[src/rtl/div_pkg.sv]
// Shared widths and FSM state encoding for the 4-bit divider and its
// reconstruction (Q*B+R) companion.
package div_pkg;
  localparam int Q_W   = 4;
  localparam int B_W   = 2;
  localparam int R_W   = 4;
  localparam int A_W   = 4;
  localparam int P_W   = 7;
  localparam int CNT_W = (Q_W > 1) ? $clog2(Q_W) : 1;

  typedef enum logic [1:0] {
    IDLE = 2'd0,
    MUL  = 2'd1,
    ADD  = 2'd2,
    DONE = 2'd3
  } state_t;
endpackage

[src/rtl/divider_4bit_recon_if.sv]
// Operand/result handshake bundle for divider_4bit_recon; master drives
// operands and consumes results, slave is the reconstruction block.
interface divider_4bit_recon_if;
  import div_pkg::*;

  logic           in_valid;
  logic           in_ready;
  logic [Q_W-1:0] q;
  logic [B_W-1:0] b;
  logic [R_W-1:0] r;
  logic           out_valid;
  logic           out_ready;
  logic [P_W-1:0] a_out;
  logic           div_zero;
  logic           rem_ok;
  logic           fits;
  logic           consistent;

  modport master (
    output in_valid, q, b, r, out_ready,
    input  in_ready, out_valid, a_out, div_zero, rem_ok, fits, consistent
  );

  modport slave (
    input  in_valid, q, b, r, out_ready,
    output in_ready, out_valid, a_out, div_zero, rem_ok, fits, consistent
  );
endinterface

[src/rtl/divider_4bit_recon.sv]
// Rebuilds A = Q*B + R by MSB-first shift-add, one quotient bit per cycle, and
// flags whether {Q,R} is a legal division result; result Q_W+1 edges after accept.
module divider_4bit_recon
  import div_pkg::*;
(
  input  logic                  clk,
  input  logic                  rst,
  divider_4bit_recon_if.slave   bus
);

  localparam logic [P_W-1:0] A_LIM = P_W'(1) << A_W;

  state_t           state;
  logic [Q_W-1:0]   q_reg;
  logic [B_W-1:0]   b_reg;
  logic [R_W-1:0]   r_reg;
  logic [P_W-1:0]   acc;
  logic [CNT_W-1:0] cnt;

  logic             out_valid_reg;
  logic [P_W-1:0]   a_out_reg;
  logic             div_zero_reg;
  logic             rem_ok_reg;
  logic             fits_reg;
  logic             consistent_reg;

  logic             accept;
  logic [P_W-1:0]   sum;
  logic             b_zero;
  logic             r_lt_b;

  // A waiting result can be swapped for new operands on the same edge it is taken.
  assign bus.in_ready = (state == IDLE) || (state == DONE && bus.out_ready);
  assign accept       = bus.in_valid && bus.in_ready;

  assign sum    = acc + P_W'(r_reg);
  assign b_zero = (b_reg == '0);
  assign r_lt_b = (r_reg < R_W'(b_reg));

  always_ff @(posedge clk) begin
    if (rst) begin
      state          <= IDLE;
      q_reg          <= '0;
      b_reg          <= '0;
      r_reg          <= '0;
      acc            <= '0;
      cnt            <= '0;
      out_valid_reg  <= 1'b0;
      a_out_reg      <= '0;
      div_zero_reg   <= 1'b0;
      rem_ok_reg     <= 1'b0;
      fits_reg       <= 1'b0;
      consistent_reg <= 1'b0;
    end else begin
      case (state)
        IDLE: begin
          if (accept) begin
            q_reg <= bus.q;
            b_reg <= bus.b;
            r_reg <= bus.r;
            acc   <= '0;
            cnt   <= CNT_W'(Q_W - 1);
            state <= MUL;
          end
        end
        MUL: begin
          acc <= {acc[P_W-2:0], 1'b0} + (q_reg[cnt] ? P_W'(b_reg) : '0);
          if (cnt == '0) state <= ADD;
          else           cnt   <= cnt - CNT_W'(1);
        end
        ADD: begin
          a_out_reg      <= sum;
          div_zero_reg   <= b_zero;
          rem_ok_reg     <= !b_zero && r_lt_b;
          fits_reg       <= (sum < A_LIM);
          consistent_reg <= !b_zero && r_lt_b && (sum < A_LIM);
          out_valid_reg  <= 1'b1;
          state          <= DONE;
        end
        DONE: begin
          if (bus.out_ready) begin
            out_valid_reg <= 1'b0;
            if (bus.in_valid) begin
              q_reg <= bus.q;
              b_reg <= bus.b;
              r_reg <= bus.r;
              acc   <= '0;
              cnt   <= CNT_W'(Q_W - 1);
              state <= MUL;
            end else begin
              state <= IDLE;
            end
          end
        end
        default: state <= IDLE;
      endcase
    end
  end

  assign bus.out_valid  = out_valid_reg;
  assign bus.a_out      = a_out_reg;
  assign bus.div_zero   = div_zero_reg;
  assign bus.rem_ok     = rem_ok_reg;
  assign bus.fits       = fits_reg;
  assign bus.consistent = consistent_reg;

endmodule

[src/flat_wrapper.sv]
// flat-port wrapper written by rule: the top's interface ports become plain ports
module divider_4bit_recon_flat import div_pkg::*;
  (clk, rst, bus_in_valid, bus_q, bus_b, bus_r, bus_out_ready, bus_in_ready, bus_out_valid, bus_a_out, bus_div_zero, bus_rem_ok, bus_fits, bus_consistent);
  divider_4bit_recon_if bus_i ();
  input  logic clk;
  input  logic rst;
  input wire logic [$bits(bus_i.in_valid)-1:0] bus_in_valid;
  input wire logic [$bits(bus_i.q)-1:0] bus_q;
  input wire logic [$bits(bus_i.b)-1:0] bus_b;
  input wire logic [$bits(bus_i.r)-1:0] bus_r;
  input wire logic [$bits(bus_i.out_ready)-1:0] bus_out_ready;
  output wire logic [$bits(bus_i.in_ready)-1:0] bus_in_ready;
  output wire logic [$bits(bus_i.out_valid)-1:0] bus_out_valid;
  output wire logic [$bits(bus_i.a_out)-1:0] bus_a_out;
  output wire logic [$bits(bus_i.div_zero)-1:0] bus_div_zero;
  output wire logic [$bits(bus_i.rem_ok)-1:0] bus_rem_ok;
  output wire logic [$bits(bus_i.fits)-1:0] bus_fits;
  output wire logic [$bits(bus_i.consistent)-1:0] bus_consistent;
  assign bus_i.in_valid = bus_in_valid;
  assign bus_i.q = bus_q;
  assign bus_i.b = bus_b;
  assign bus_i.r = bus_r;
  assign bus_i.out_ready = bus_out_ready;
  assign bus_in_ready = bus_i.in_ready;
  assign bus_out_valid = bus_i.out_valid;
  assign bus_a_out = bus_i.a_out;
  assign bus_div_zero = bus_i.div_zero;
  assign bus_rem_ok = bus_i.rem_ok;
  assign bus_fits = bus_i.fits;
  assign bus_consistent = bus_i.consistent;
  divider_4bit_recon u_core (.clk(clk), .rst(rst), .bus(bus_i));
endmodule
[config.mk]
export PLATFORM = ihp-sg13g2
export DESIGN_NAME = divider_4bit_recon_flat
export DESIGN_NICKNAME = d
export VERILOG_FILES = /design/src/rtl/div_pkg.sv /design/src/rtl/divider_4bit_recon_if.sv /design/src/rtl/divider_4bit_recon.sv /design/src/flat_wrapper.sv
export SDC_FILE = /design/constraint.sdc
export NUM_CORES = 1
export LEC_CHECK = 0
export BUFFER_PORTS_ARGS = -buffer_cell sg13g2_buf_2
export CAP_MARGIN = 20
export CORE_ASPECT_RATIO = 0.9
export CORE_MARGIN = 24
export CORE_UTILIZATION = 39
export CTS_CLUSTER_DIAMETER = 200
export DETAILED_ROUTE_END_ITERATION = 10
export PLACE_DENSITY_LB_ADDON = 0.2
export REMOVE_ABC_BUFFERS = 1
export SLEW_MARGIN = 20
export SYNTH_ARGS = -nofsm -noshare
export SYNTH_HDL_FRONTEND = slang
export SYNTH_SLANG_ARGS = --single-unit
[constraint.sdc]
create_clock -name clk -period 3.1 [get_ports clk]
set_input_delay 0.31 -clock clk [delete_from_list [all_inputs] [get_ports clk]]
set_output_delay 0.31 -clock clk [all_outputs]
set_load 0.02 [all_outputs]
==> results of run 1 <==
[worst min-delay path: stages]
cell and delay (ns):
buf_2 0.06, nand2_1 0.03, a21oi_1 0.05
[how the worst min path moves through the flow]
| stage | slack (ns) | depth (start not counted) | startpoint | to |
|---|---|---|---|---|
| 6_report | 0.26 | 3 | bus_r[3] | u_core.r_reg[3]$_SDFFE_PP0P_ |
| 2_1_floorplan | 0.27 | 2 | u_core.q_reg[1]$_SDFFE_PP0P_ | u_core.q_reg[1]$_SDFFE_PP0P_ |
| 3_5_place_dp | 0.28 | 2 | u_core.bus.consistent$_SDFFE_PP0P_ | u_core.bus.consistent$_SDFFE_PP0P_ |
| 3_3_place_gp | 0.28 | 2 | u_core.bus.a_out[1]$_SDFFE_PP0P_ | u_core.bus.a_out[1]$_SDFFE_PP0P_ |
| 5_1_grt | 0.25 | 3 | bus_b[1] | u_core.b_reg[1]$_SDFFE_PP0P_ |
| 4_1_cts | 0.25 | 3 | bus_r[3] | u_core.r_reg[3]$_SDFFE_PP0P_ |
[report_power, final]
group,internal [mW],switching [mW]
Sequential,0.612,0.0168
Clock,0.113,0.104
Combinational,0.0390,0.0591
Total,0.764,0.180
[logic make-up after synthesis]
kind of cell              count (synthesis)  synth area share
and+or+nand+nor                          86             0.221
AOI/OAI and AO/OA                        46             0.140
DFF                                      33             0.508
buffers and inverters                    18            0.0484
xor gates and xnor gates                 14            0.0638
muxes                                     2            0.0177
other                                     1           0.00228
[placed cells by master (no fill, tap or decap), types with 2 or more instances in the layout]
cell type | Yosys | layout
o21ai_1 | 13 | 13
buf_4 | 0 | 9
a21oi_1 | 25 | 25
nand3_1 | 10 | 10
a22oi_1 | 4 | 4
or4_1 | 2 | 2
nor2_1 | 11 | 11
nand2_1 | 44 | 44
nor3_1 | 5 | 5
nor2b_1 | 4 | 4
nand2b_1 | 2 | 2
tiehi | 1 | 33
xnor2_1 | 8 | 8
buf_1 | 7 | 7
xor2_1 | 6 | 6
a221oi_1 | 3 | 3
and2_1 | 4 | 4
buf_2 | 2 | 26
inv_1 | 7 | 14
dfrbpq_1 | 33 | 33
[final cells by class]
| class | instances | area, µm² |
|---|---|---|
| fillers | 510 | 4150 |
| flip-flops and latches | 33 | 1620 |
| multi-input cells | 148 | 1410 |
| repair buffers | 33 | 287 |
| tie cells | 33 | 240 |
| clock buffers | 9 | 131 |
| clock inverters | 7 | 38.1 |
| inverters | 7 | 38.1 |
[metal layers]
| metal | part of all wire | track usage | vias up |
|---|---|---|---|
| Metal4 | 0.0028 | 0 | 0 |
| Metal5 | 0 | 0 | - |
| Metal3 | 0.51 | 0.0736 | 6 |
| Metal2 | 0.48 | 0.0865 | 643 |
| Metal1 | - | - | 803 |
[through the flow]
| step | area, µm² | hold slack (ns) | power, mW | instances |
|---|---|---|---|---|
| after floorplan | 3300 | 0.271 | 0.696 | 221 |
| after global placement | 3590 | 0.284 | 0.734 | 254 |
| after detailed placement | 3590 | 0.283 | 0.735 | 254 |
| after CTS | 3760 | 0.246 | 0.954 | 270 |
| after global routing | 3760 | 0.250 | 0.987 | 270 |
| final | 3760 | 0.255 | 0.945 | 270 |
==> metrics.txt, run 1 <==
max-fanout violation count=0; setup tns final=0 ns; post-cts resize count=0; top-area cell type share of the netlist area=0.508; Core Util, Final=0.475; Worst-path clk slew=0.04 ns; count leader, synth=nand2_1; time the worst path needs with I/O delays and setup=1.28 ns; number of global-route vias before repair=1,534; worst-path cell chain=nor2b_1 -> a21oi_1 -> buf_2; vias=1,452; worst r2r path cells=6; Critical Path AT=0.97 ns; synth cell count leaders=nand2_1, dfrbpq_1, a21oi_1; Critical Path Sink Type=primary output; Fin. Hold Viols=0; worst setup path start=u_core.state[0]$_SDFFE_PP0P_; antenna violations before repair=0; Syn Area/Cell=15.9 µm²; crit path kind=flop to primary output; Post-CTS Setup Repair Bufs=0; fin crit share=0.414; Main synth FF type=dfrbpq_1; Slew HR=0.898; Area growth syn-to-layout=17.9%; FP Rows=22; Cell Area, Synth=0.00318 mm²; Crit path depth=3; post-synth cell types=27; Starting Density=0.403; Wirelength per Cell=19.6 µm; max-cap violations=0; TritonRoute pass-1 iters=4; outcome=finished, final reports clean; core area=0.00790 mm²; Yosys Warn Count=1; Vias/cell=5.38; placed wire-length estimate=4.11 mm; CTS Buf Count=9; Metal3 WL=2.71 mm; Worst Path Required=2.79 ns; worst-case clock buffer depth=2; CTS tree=built; pin count of the biggest net entering global routing=9; final setup vio count=0; unrepaired setup endpoints after global routing=false; Die W=143 µm; clock tree root driver cell=buf_4; Worst Path Buf+Inv=1; grt total ovfl=0; worst-path fanout max=7; Final Slew Violations=0; DRT iter0 DRCs=44; GRT Util Overall=0.0398; setup slack, reg-to-reg=1.89 ns; H-Tree Depth=3; share of layout cells above drive strength 1=0.133; Metal2 WL=2.56 mm; critical path's largest stage delay=0.28 ns; Synth area leader=dfrbpq_1; global-route wire length before repair=8.46 mm; Worst setup SP type=flop; clock skew=0.00244 ns; clock sink count=33; # Taps=0; delay-heaviest family, CP=simple AND/OR/NAND/NOR gates; WL Metal4=15 µm; Post-Syn Instances=200; Worst-Skew Late Latency=0.22 ns; GPL Wtd Cong=0.479; RR Endpoint=u_core.r_reg[2]$_SDFFE_PP0P_; Peak Freq=780 MHz; largest cells by area after synthesis=dfrbpq_1, nand2_1, a21oi_1, o21ai_1, xnor2_1; register area share after synthesis=0.508; slew of the pin with the lowest slew margin=0.256 ns; remaining antenna violation count=0; Critical Path End=bus_in_ready; Leakage=265 nW; worst vdd ir=3.85 mV; input/output buffers=26; Post-Route WL=5.28 mm; hold_buf cts=0; die span in y=134 µm; die footprint=0.0192 mm²; Synth Register Bits=33; I/O pin count=27; final routed DRC violation total=0; n_diodes=0; worst setup margin=1.82 ns; slowest CP cell=nor2b_1; reg-to-reg startpoint=u_core.state[0]$_SDFFE_PP0P_; NumNets Final=279; PD cells=252 mW/mm²; Worst Hold Class=primary input to flop; pre-CTS setup slack=1.87 ns
No activity file was read; power rests on OpenSTA's default activity.
==> run 2: changes to the inputs <==
Settings changed: ABC_AREA set to 1.
Clock period 3.1 ns to 1.3 ns, I/O delays scaled along.
==> run 2 against run 1 <==
Cell area up 0.63%. Clock skew up 0.00074 ns. First-iteration DRC count up 80%. Die area down 2.3%. Critical path depth up 7.
==> metrics.txt, run 2 <==
Power, Total=2.30 mW; Worst Path Required=1.40 ns; final instance area=0.00378 mm²; Critical Path AT=1.27 ns; NumNets Final=295; Syn Area/Cell=15.1 µm²; Fin. Hold Viols=0; HP Start=bus_q[2]; RR Endpoint=u_core.bus.consistent$_SDFFE_PP0P_; synth cell count leaders=a21oi_1, dfrbpq_1, nand2_1; CTS Buf Count=9; Critical Path End=u_core.bus.consistent$_SDFFE_PP0P_; Main synth FF type=dfrbpq_1; Vias/cell=4.97; Cell Area, Synth=0.00307 mm²; DRT iter0 DRCs=79; n_diodes=0; vias=1,421; final routed DRC violation total=0; CTS tree=built; Worst setup SP type=flop; worst r2r path cells=10; global-route wire length before repair=8.68 mm; WL Metal4=72 µm; dpl cells=266; slew of the pin with the lowest slew margin=0.257 ns; fin crit share=0.900; Post-Syn Instances=203; Worst-path clk slew=0.04 ns; Post-Route WL=5.40 mm; Filler Cell Count=453; Wirelength per Cell=18.9 µm; Worst-Skew Late Latency=0.23 ns; pin count of the biggest net entering global routing=9; max-cap violations=0; Synth Register Bits=33; hold_buf cts=0; core area=0.00739 mm²; Top Metal Used=Metal4; GPL Wtd Cong=0.495; most frequent cells in the layout=a21oi_1, tiehi, nand2_1; final setup vio count=0; Slew HR=0.898; Starting Density=0.416; time the worst path needs with I/O delays and setup=1.17 ns; reg-to-reg startpoint=u_core.r_reg[0]$_SDFFE_PP0P_; top-area cell type share of the netlist area=0.526; remaining antenna violation count=0; non-filler cells, final=286; Final Slew Violations=0; Leakage=237 nW; commonest non-fill, non-tap cell in the layout=a21oi_1; WHS=0.108 ns; input/output buffers=26; share of layout cells above drive strength 1=0.175; placed wire-length estimate=4.27 mm; max-fanout violation count=0; # Taps=0; unrepaired setup endpoints after global routing=false; Die W=142 µm; number of global-route vias before repair=1,506; grt total ovfl=0; post-synth cell types=22; worst-case clock buffer depth=2; count leader, synth=a21oi_1; Peak Freq=855 MHz; clock tree root driver cell=buf_4; GRT Util Overall=0.0429; die span in y=132 µm; Metal2 WL=2.71 mm; clock sink count=33; H-Tree Depth=3; Critical Path Sink Type=flop; area post-placement=0.00358 mm²; outcome=finished, final reports clean; worst setup path start=u_core.r_reg[0]$_SDFFE_PP0P_; die footprint=0.0187 mm²; Synth area leader=dfrbpq_1; Worst Hold Class=primary input to flop; Area growth syn-to-layout=23.0%; worst vdd ir=5.49 mV; FP Rows=21; antenna violations before repair=0; setup slack, reg-to-reg=0.13 ns; register area share after synthesis=0.526; worst-path fanout max=5; Yosys Warn Count=1; largest cells by area after synthesis=dfrbpq_1, a21oi_1, nand2_1, o21ai_1, nand3_1; Metal3 WL=2.62 mm; crit path kind=flop to flop; clock skew=0.00318 ns; TritonRoute pass-1 iters=4; PD cells=609 mW/mm²; setup tns final=0 ns; I/O pin count=27
==> run 2: metal layers <==
metal | global-route usage | up-vias
Metal4 | 0.000491 | 0
Metal1 | - | 828
Metal3 | 0.0776 | 21
Metal2 | 0.0952 | 572
Metal5 | 0 | -
==> run 2: kinds of logic (layout without fill, tap and decap cells) <==
kind of cell | count (synthesis) | count (layout) | share of synthesized area
simple gates | 70 | 70 | 0.194
compound gates | 59 | 59 | 0.179
flops | 33 | 33 | 0.526
buf+inv | 33 | 84 | 0.0656
xor+xnor | 7 | 7 | 0.0331
other cells | 1 | 33 | 0.00236
==> run 2: worst min-delay path by stage <==
stage	endpoint	cells past startpoint
finish	u_core.q_reg[2]$_SDFFE_PP0P_	3
floorplan	u_core.acc[0]$_SDFFE_PP0P_	1
CTS	u_core.q_reg[2]$_SDFFE_PP0P_	3
global route	u_core.q_reg[2]$_SDFFE_PP0P_	3
global placement	u_core.q_reg[2]$_SDFFE_PP0P_	2
detailed placement	u_core.q_reg[2]$_SDFFE_PP0P_	2
==> run 2: cell type report <==
class | count | area, µm² | share of cell area
Sequential cell | 33 | 1620 | 0.429
Multi-Input combinational cell | 136 | 1250 | 0.330
Timing Repair Buffer | 43 | 361 | 0.0955
Tie cell | 33 | 240 | 0.0634
Inverter | 25 | 143 | 0.0379
Clock buffer | 9 | 131 | 0.0346
Clock inverter | 7 | 38.1 | 0.0101
==> run 2: power breakdown <==
part | switching (mW) | internal [mW] | total [mW]
clock network | 0.247 | 0.269 | 0.516
logic | 0.164 | 0.0958 | 0.260
registers | 0.0413 | 1.48 | 1.53
total | 0.452 | 1.85 | 2.30
==> run 2: what timing repair did <==
item / 4_1_cts / 5_1_grt
setup endpoints to repair: 0 / 4
setup buffers: 0 / 4
gates resized for setup: 0 / 3
==> run 2: metrics by stage <==
step	util	setup WS, ns
2_1_floorplan	-	-0.193
3_5_place_dp	0.484	0.0891
3_3_place_gp	0.484	0.116
5_1_grt	0.511	0.00163
4_1_cts	0.507	0.0738
6_report	0.511	0.131
==> run 2: critical path, stage by stage, from the launching register on <==
cell and delay [ns]:
dfrbpq_1 0.22, nand2_2 0.08, o21ai_1 0.11, nand2_1 0.08
nand2_2 0.05, nand2_2 0.05, nand2_2 0.06, xnor2_1 0.11
nor2b_2 0.14, nand3_1 0.08, a21oi_1 0.07
==> run 3: changes to the inputs <==
Settings changed: CTS_CLUSTER_SIZE set to 6.
Clock period 1.3 ns to 1 ns, I/O delays scaled along.
==> run 3 against run 2 <==
The flow now finishes with violations (negative setup slack). Maximum frequency increased by 0.72%. Sequential share of layout area decreased by 4.6 points. Clock-buffer cell count unchanged. Utilization increased by 6.4 points. Clock power increased by 32%. Worst hold slack got worse by 0.032 ns. Worst setup slack got worse by 0.29 ns. First-iteration DRC count decreased by 18%. Register-to-register slack got worse by 0.29 ns. Power increased by 35%. Critical path depth unchanged. Sequential power increased by 30%. Critical path type unchanged. Critical endpoint unchanged. Largest cell class unchanged. Highest routed layer unchanged.
==> metrics.txt, run 3 (synthesized netlist as in run 2, its figures left out) <==
worst-path cell chain=nand2_2 -> o21ai_1 -> nand2_1 -> nand2_2 -> nand2_2 -> nand2_2 -> xnor2_1 -> nor2b_2 -> nand3_1 -> a21oi_1; clock skew=0.00582 ns; die footprint=0.0187 mm²; final instance area=0.00425 mm²; GPL Wtd Cong=0.505; PD cells=731 mW/mm²; max-fanout violation count=0; crit path kind=flop to flop; dpl cells=302; Peak Freq=861 MHz; Worst Hold Class=primary input to flop; input/output buffers=26; CTS Buf Count=9; setup slack, reg-to-reg=-0.16 ns; clock sink count=33; Die W=142 µm; antenna violations before repair=0; Wirelength per Cell=19.2 µm; most frequent cells in the layout=buf_1, buf_2, tiehi; number of global-route vias before repair=1,671; remaining antenna violation count=0; unrepaired setup endpoints after global routing=true; placed wire-length estimate=4.69 mm; Post-Route WL=6.38 mm; # Taps=0; final setup vio count=10; GRT Util Overall=0.0488; clock tree root driver cell=buf_4; I/O pin count=27; FP Rows=21; TritonRoute pass-1 iters=4; hold_buf cts=0; share of layout cells above drive strength 1=0.268; Worst-Skew Late Latency=0.23 ns; Worst Path Buf+Inv=0; Area growth syn-to-layout=38.4%; worst vdd ir=6.70 mV; Final Slew Violations=0; commonest non-fill, non-tap cell in the layout=buf_1; time the worst path needs with I/O delays and setup=1.16 ns; grt total ovfl=0; NumNets Final=341; delay-heaviest family, CP=simple AND/OR/NAND/NOR gates; Power, Total=3.11 mW; fin crit share=1.16; DRT iter0 DRCs=65; core area=0.00739 mm²; die span in y=132 µm; final routed DRC violation total=0; Worst Path Required=1.10 ns; failing checks=negative setup slack; Core Util, Final=0.575; critical path's largest stage delay=0.19 ns; Worst setup SP type=flop; slew of the pin with the lowest slew margin=0.185 ns; Starting Density=0.416; Slew HR=0.926; pin count of the biggest net entering global routing=9; worst-case clock buffer depth=2; worst-path fanout max=5; Fin. Hold Viols=0; vias=1,622; setup tns final=-1.11 ns; Critical Path AT=1.26 ns; CTS tree=built; area post-placement=0.00385 mm²; Vias/cell=4.89; Critical Path Sink Type=flop; non-filler cells, final=332; slowest CP cell=dfrbpq_2; worst setup margin=-0.161 ns; CP most frequent cell=nand2_2; WHS=0.0757 ns; pre-CTS setup slack=-0.128 ns; n_diodes=0; Leakage=211 nW; max-cap violations=0; H-Tree Depth=3; Worst-path clk slew=0.04 ns; outcome=finished with violations; global-route wire length before repair=9.91 mm
==> run 3: cell types whose count changed in the layout (fill, tap and decap cells not counted), sizes merged <==
cell / delta
buf: +46
==> run 3: worst paths after layout <==
kind / to / start / depth (start not counted)
hold reg to reg: u_core.bus.out_valid$_SDFFE_PP0P_ / u_core.bus.out_valid$_SDFFE_PP0P_ / 2
hold / removal: u_core.q_reg[3]$_SDFFE_PP0P_ / bus_q[3] / 3
setup reg to reg: u_core.bus.consistent$_SDFFE_PP0P_ / u_core.r_reg[0]$_SDFFE_PP0P_ / 10
setup / recovery: u_core.bus.consistent$_SDFFE_PP0P_ / u_core.r_reg[0]$_SDFFE_PP0P_ / 10
==> run 3: worst min-delay path, cell delays in order <==
cell and delay [ns]:
buf_2 0.06, o21ai_1 0.08, a21oi_1 0.03
==> run 3: layer usage <==
metal	part of all wire	GRT usage	wire length, µm
Metal2	0.55	0.123	3510
Metal3	0.43	0.0772	2720
Metal4	0.024	0	150
Metal5	0	0	0
==> run 3: power by group <==
group,internal [mW],switching [mW]
logic,0.182,0.256
clock network,0.350,0.333
registers,1.93,0.0525
total,2.46,0.641
==> run 3: final cells by class <==
type | count | area (µm²)
Fill cell | 445 | 3140
Sequential cell | 33 | 1630
Multi-Input combinational cell | 136 | 1340
Timing Repair Buffer | 89 | 728
Tie cell | 33 | 240
Inverter | 25 | 151
Clock buffer | 9 | 131
Clock inverter | 7 | 38.1
==> run 3: timing repair <==
action / in CTS / in global routing
endpoints found under the setup margin: 10 / 26
gates resized for setup: 11 / 29
pin swaps: 5 / 13
setup buffers: 14 / 10
hold endpoints to repair: 0 / 0
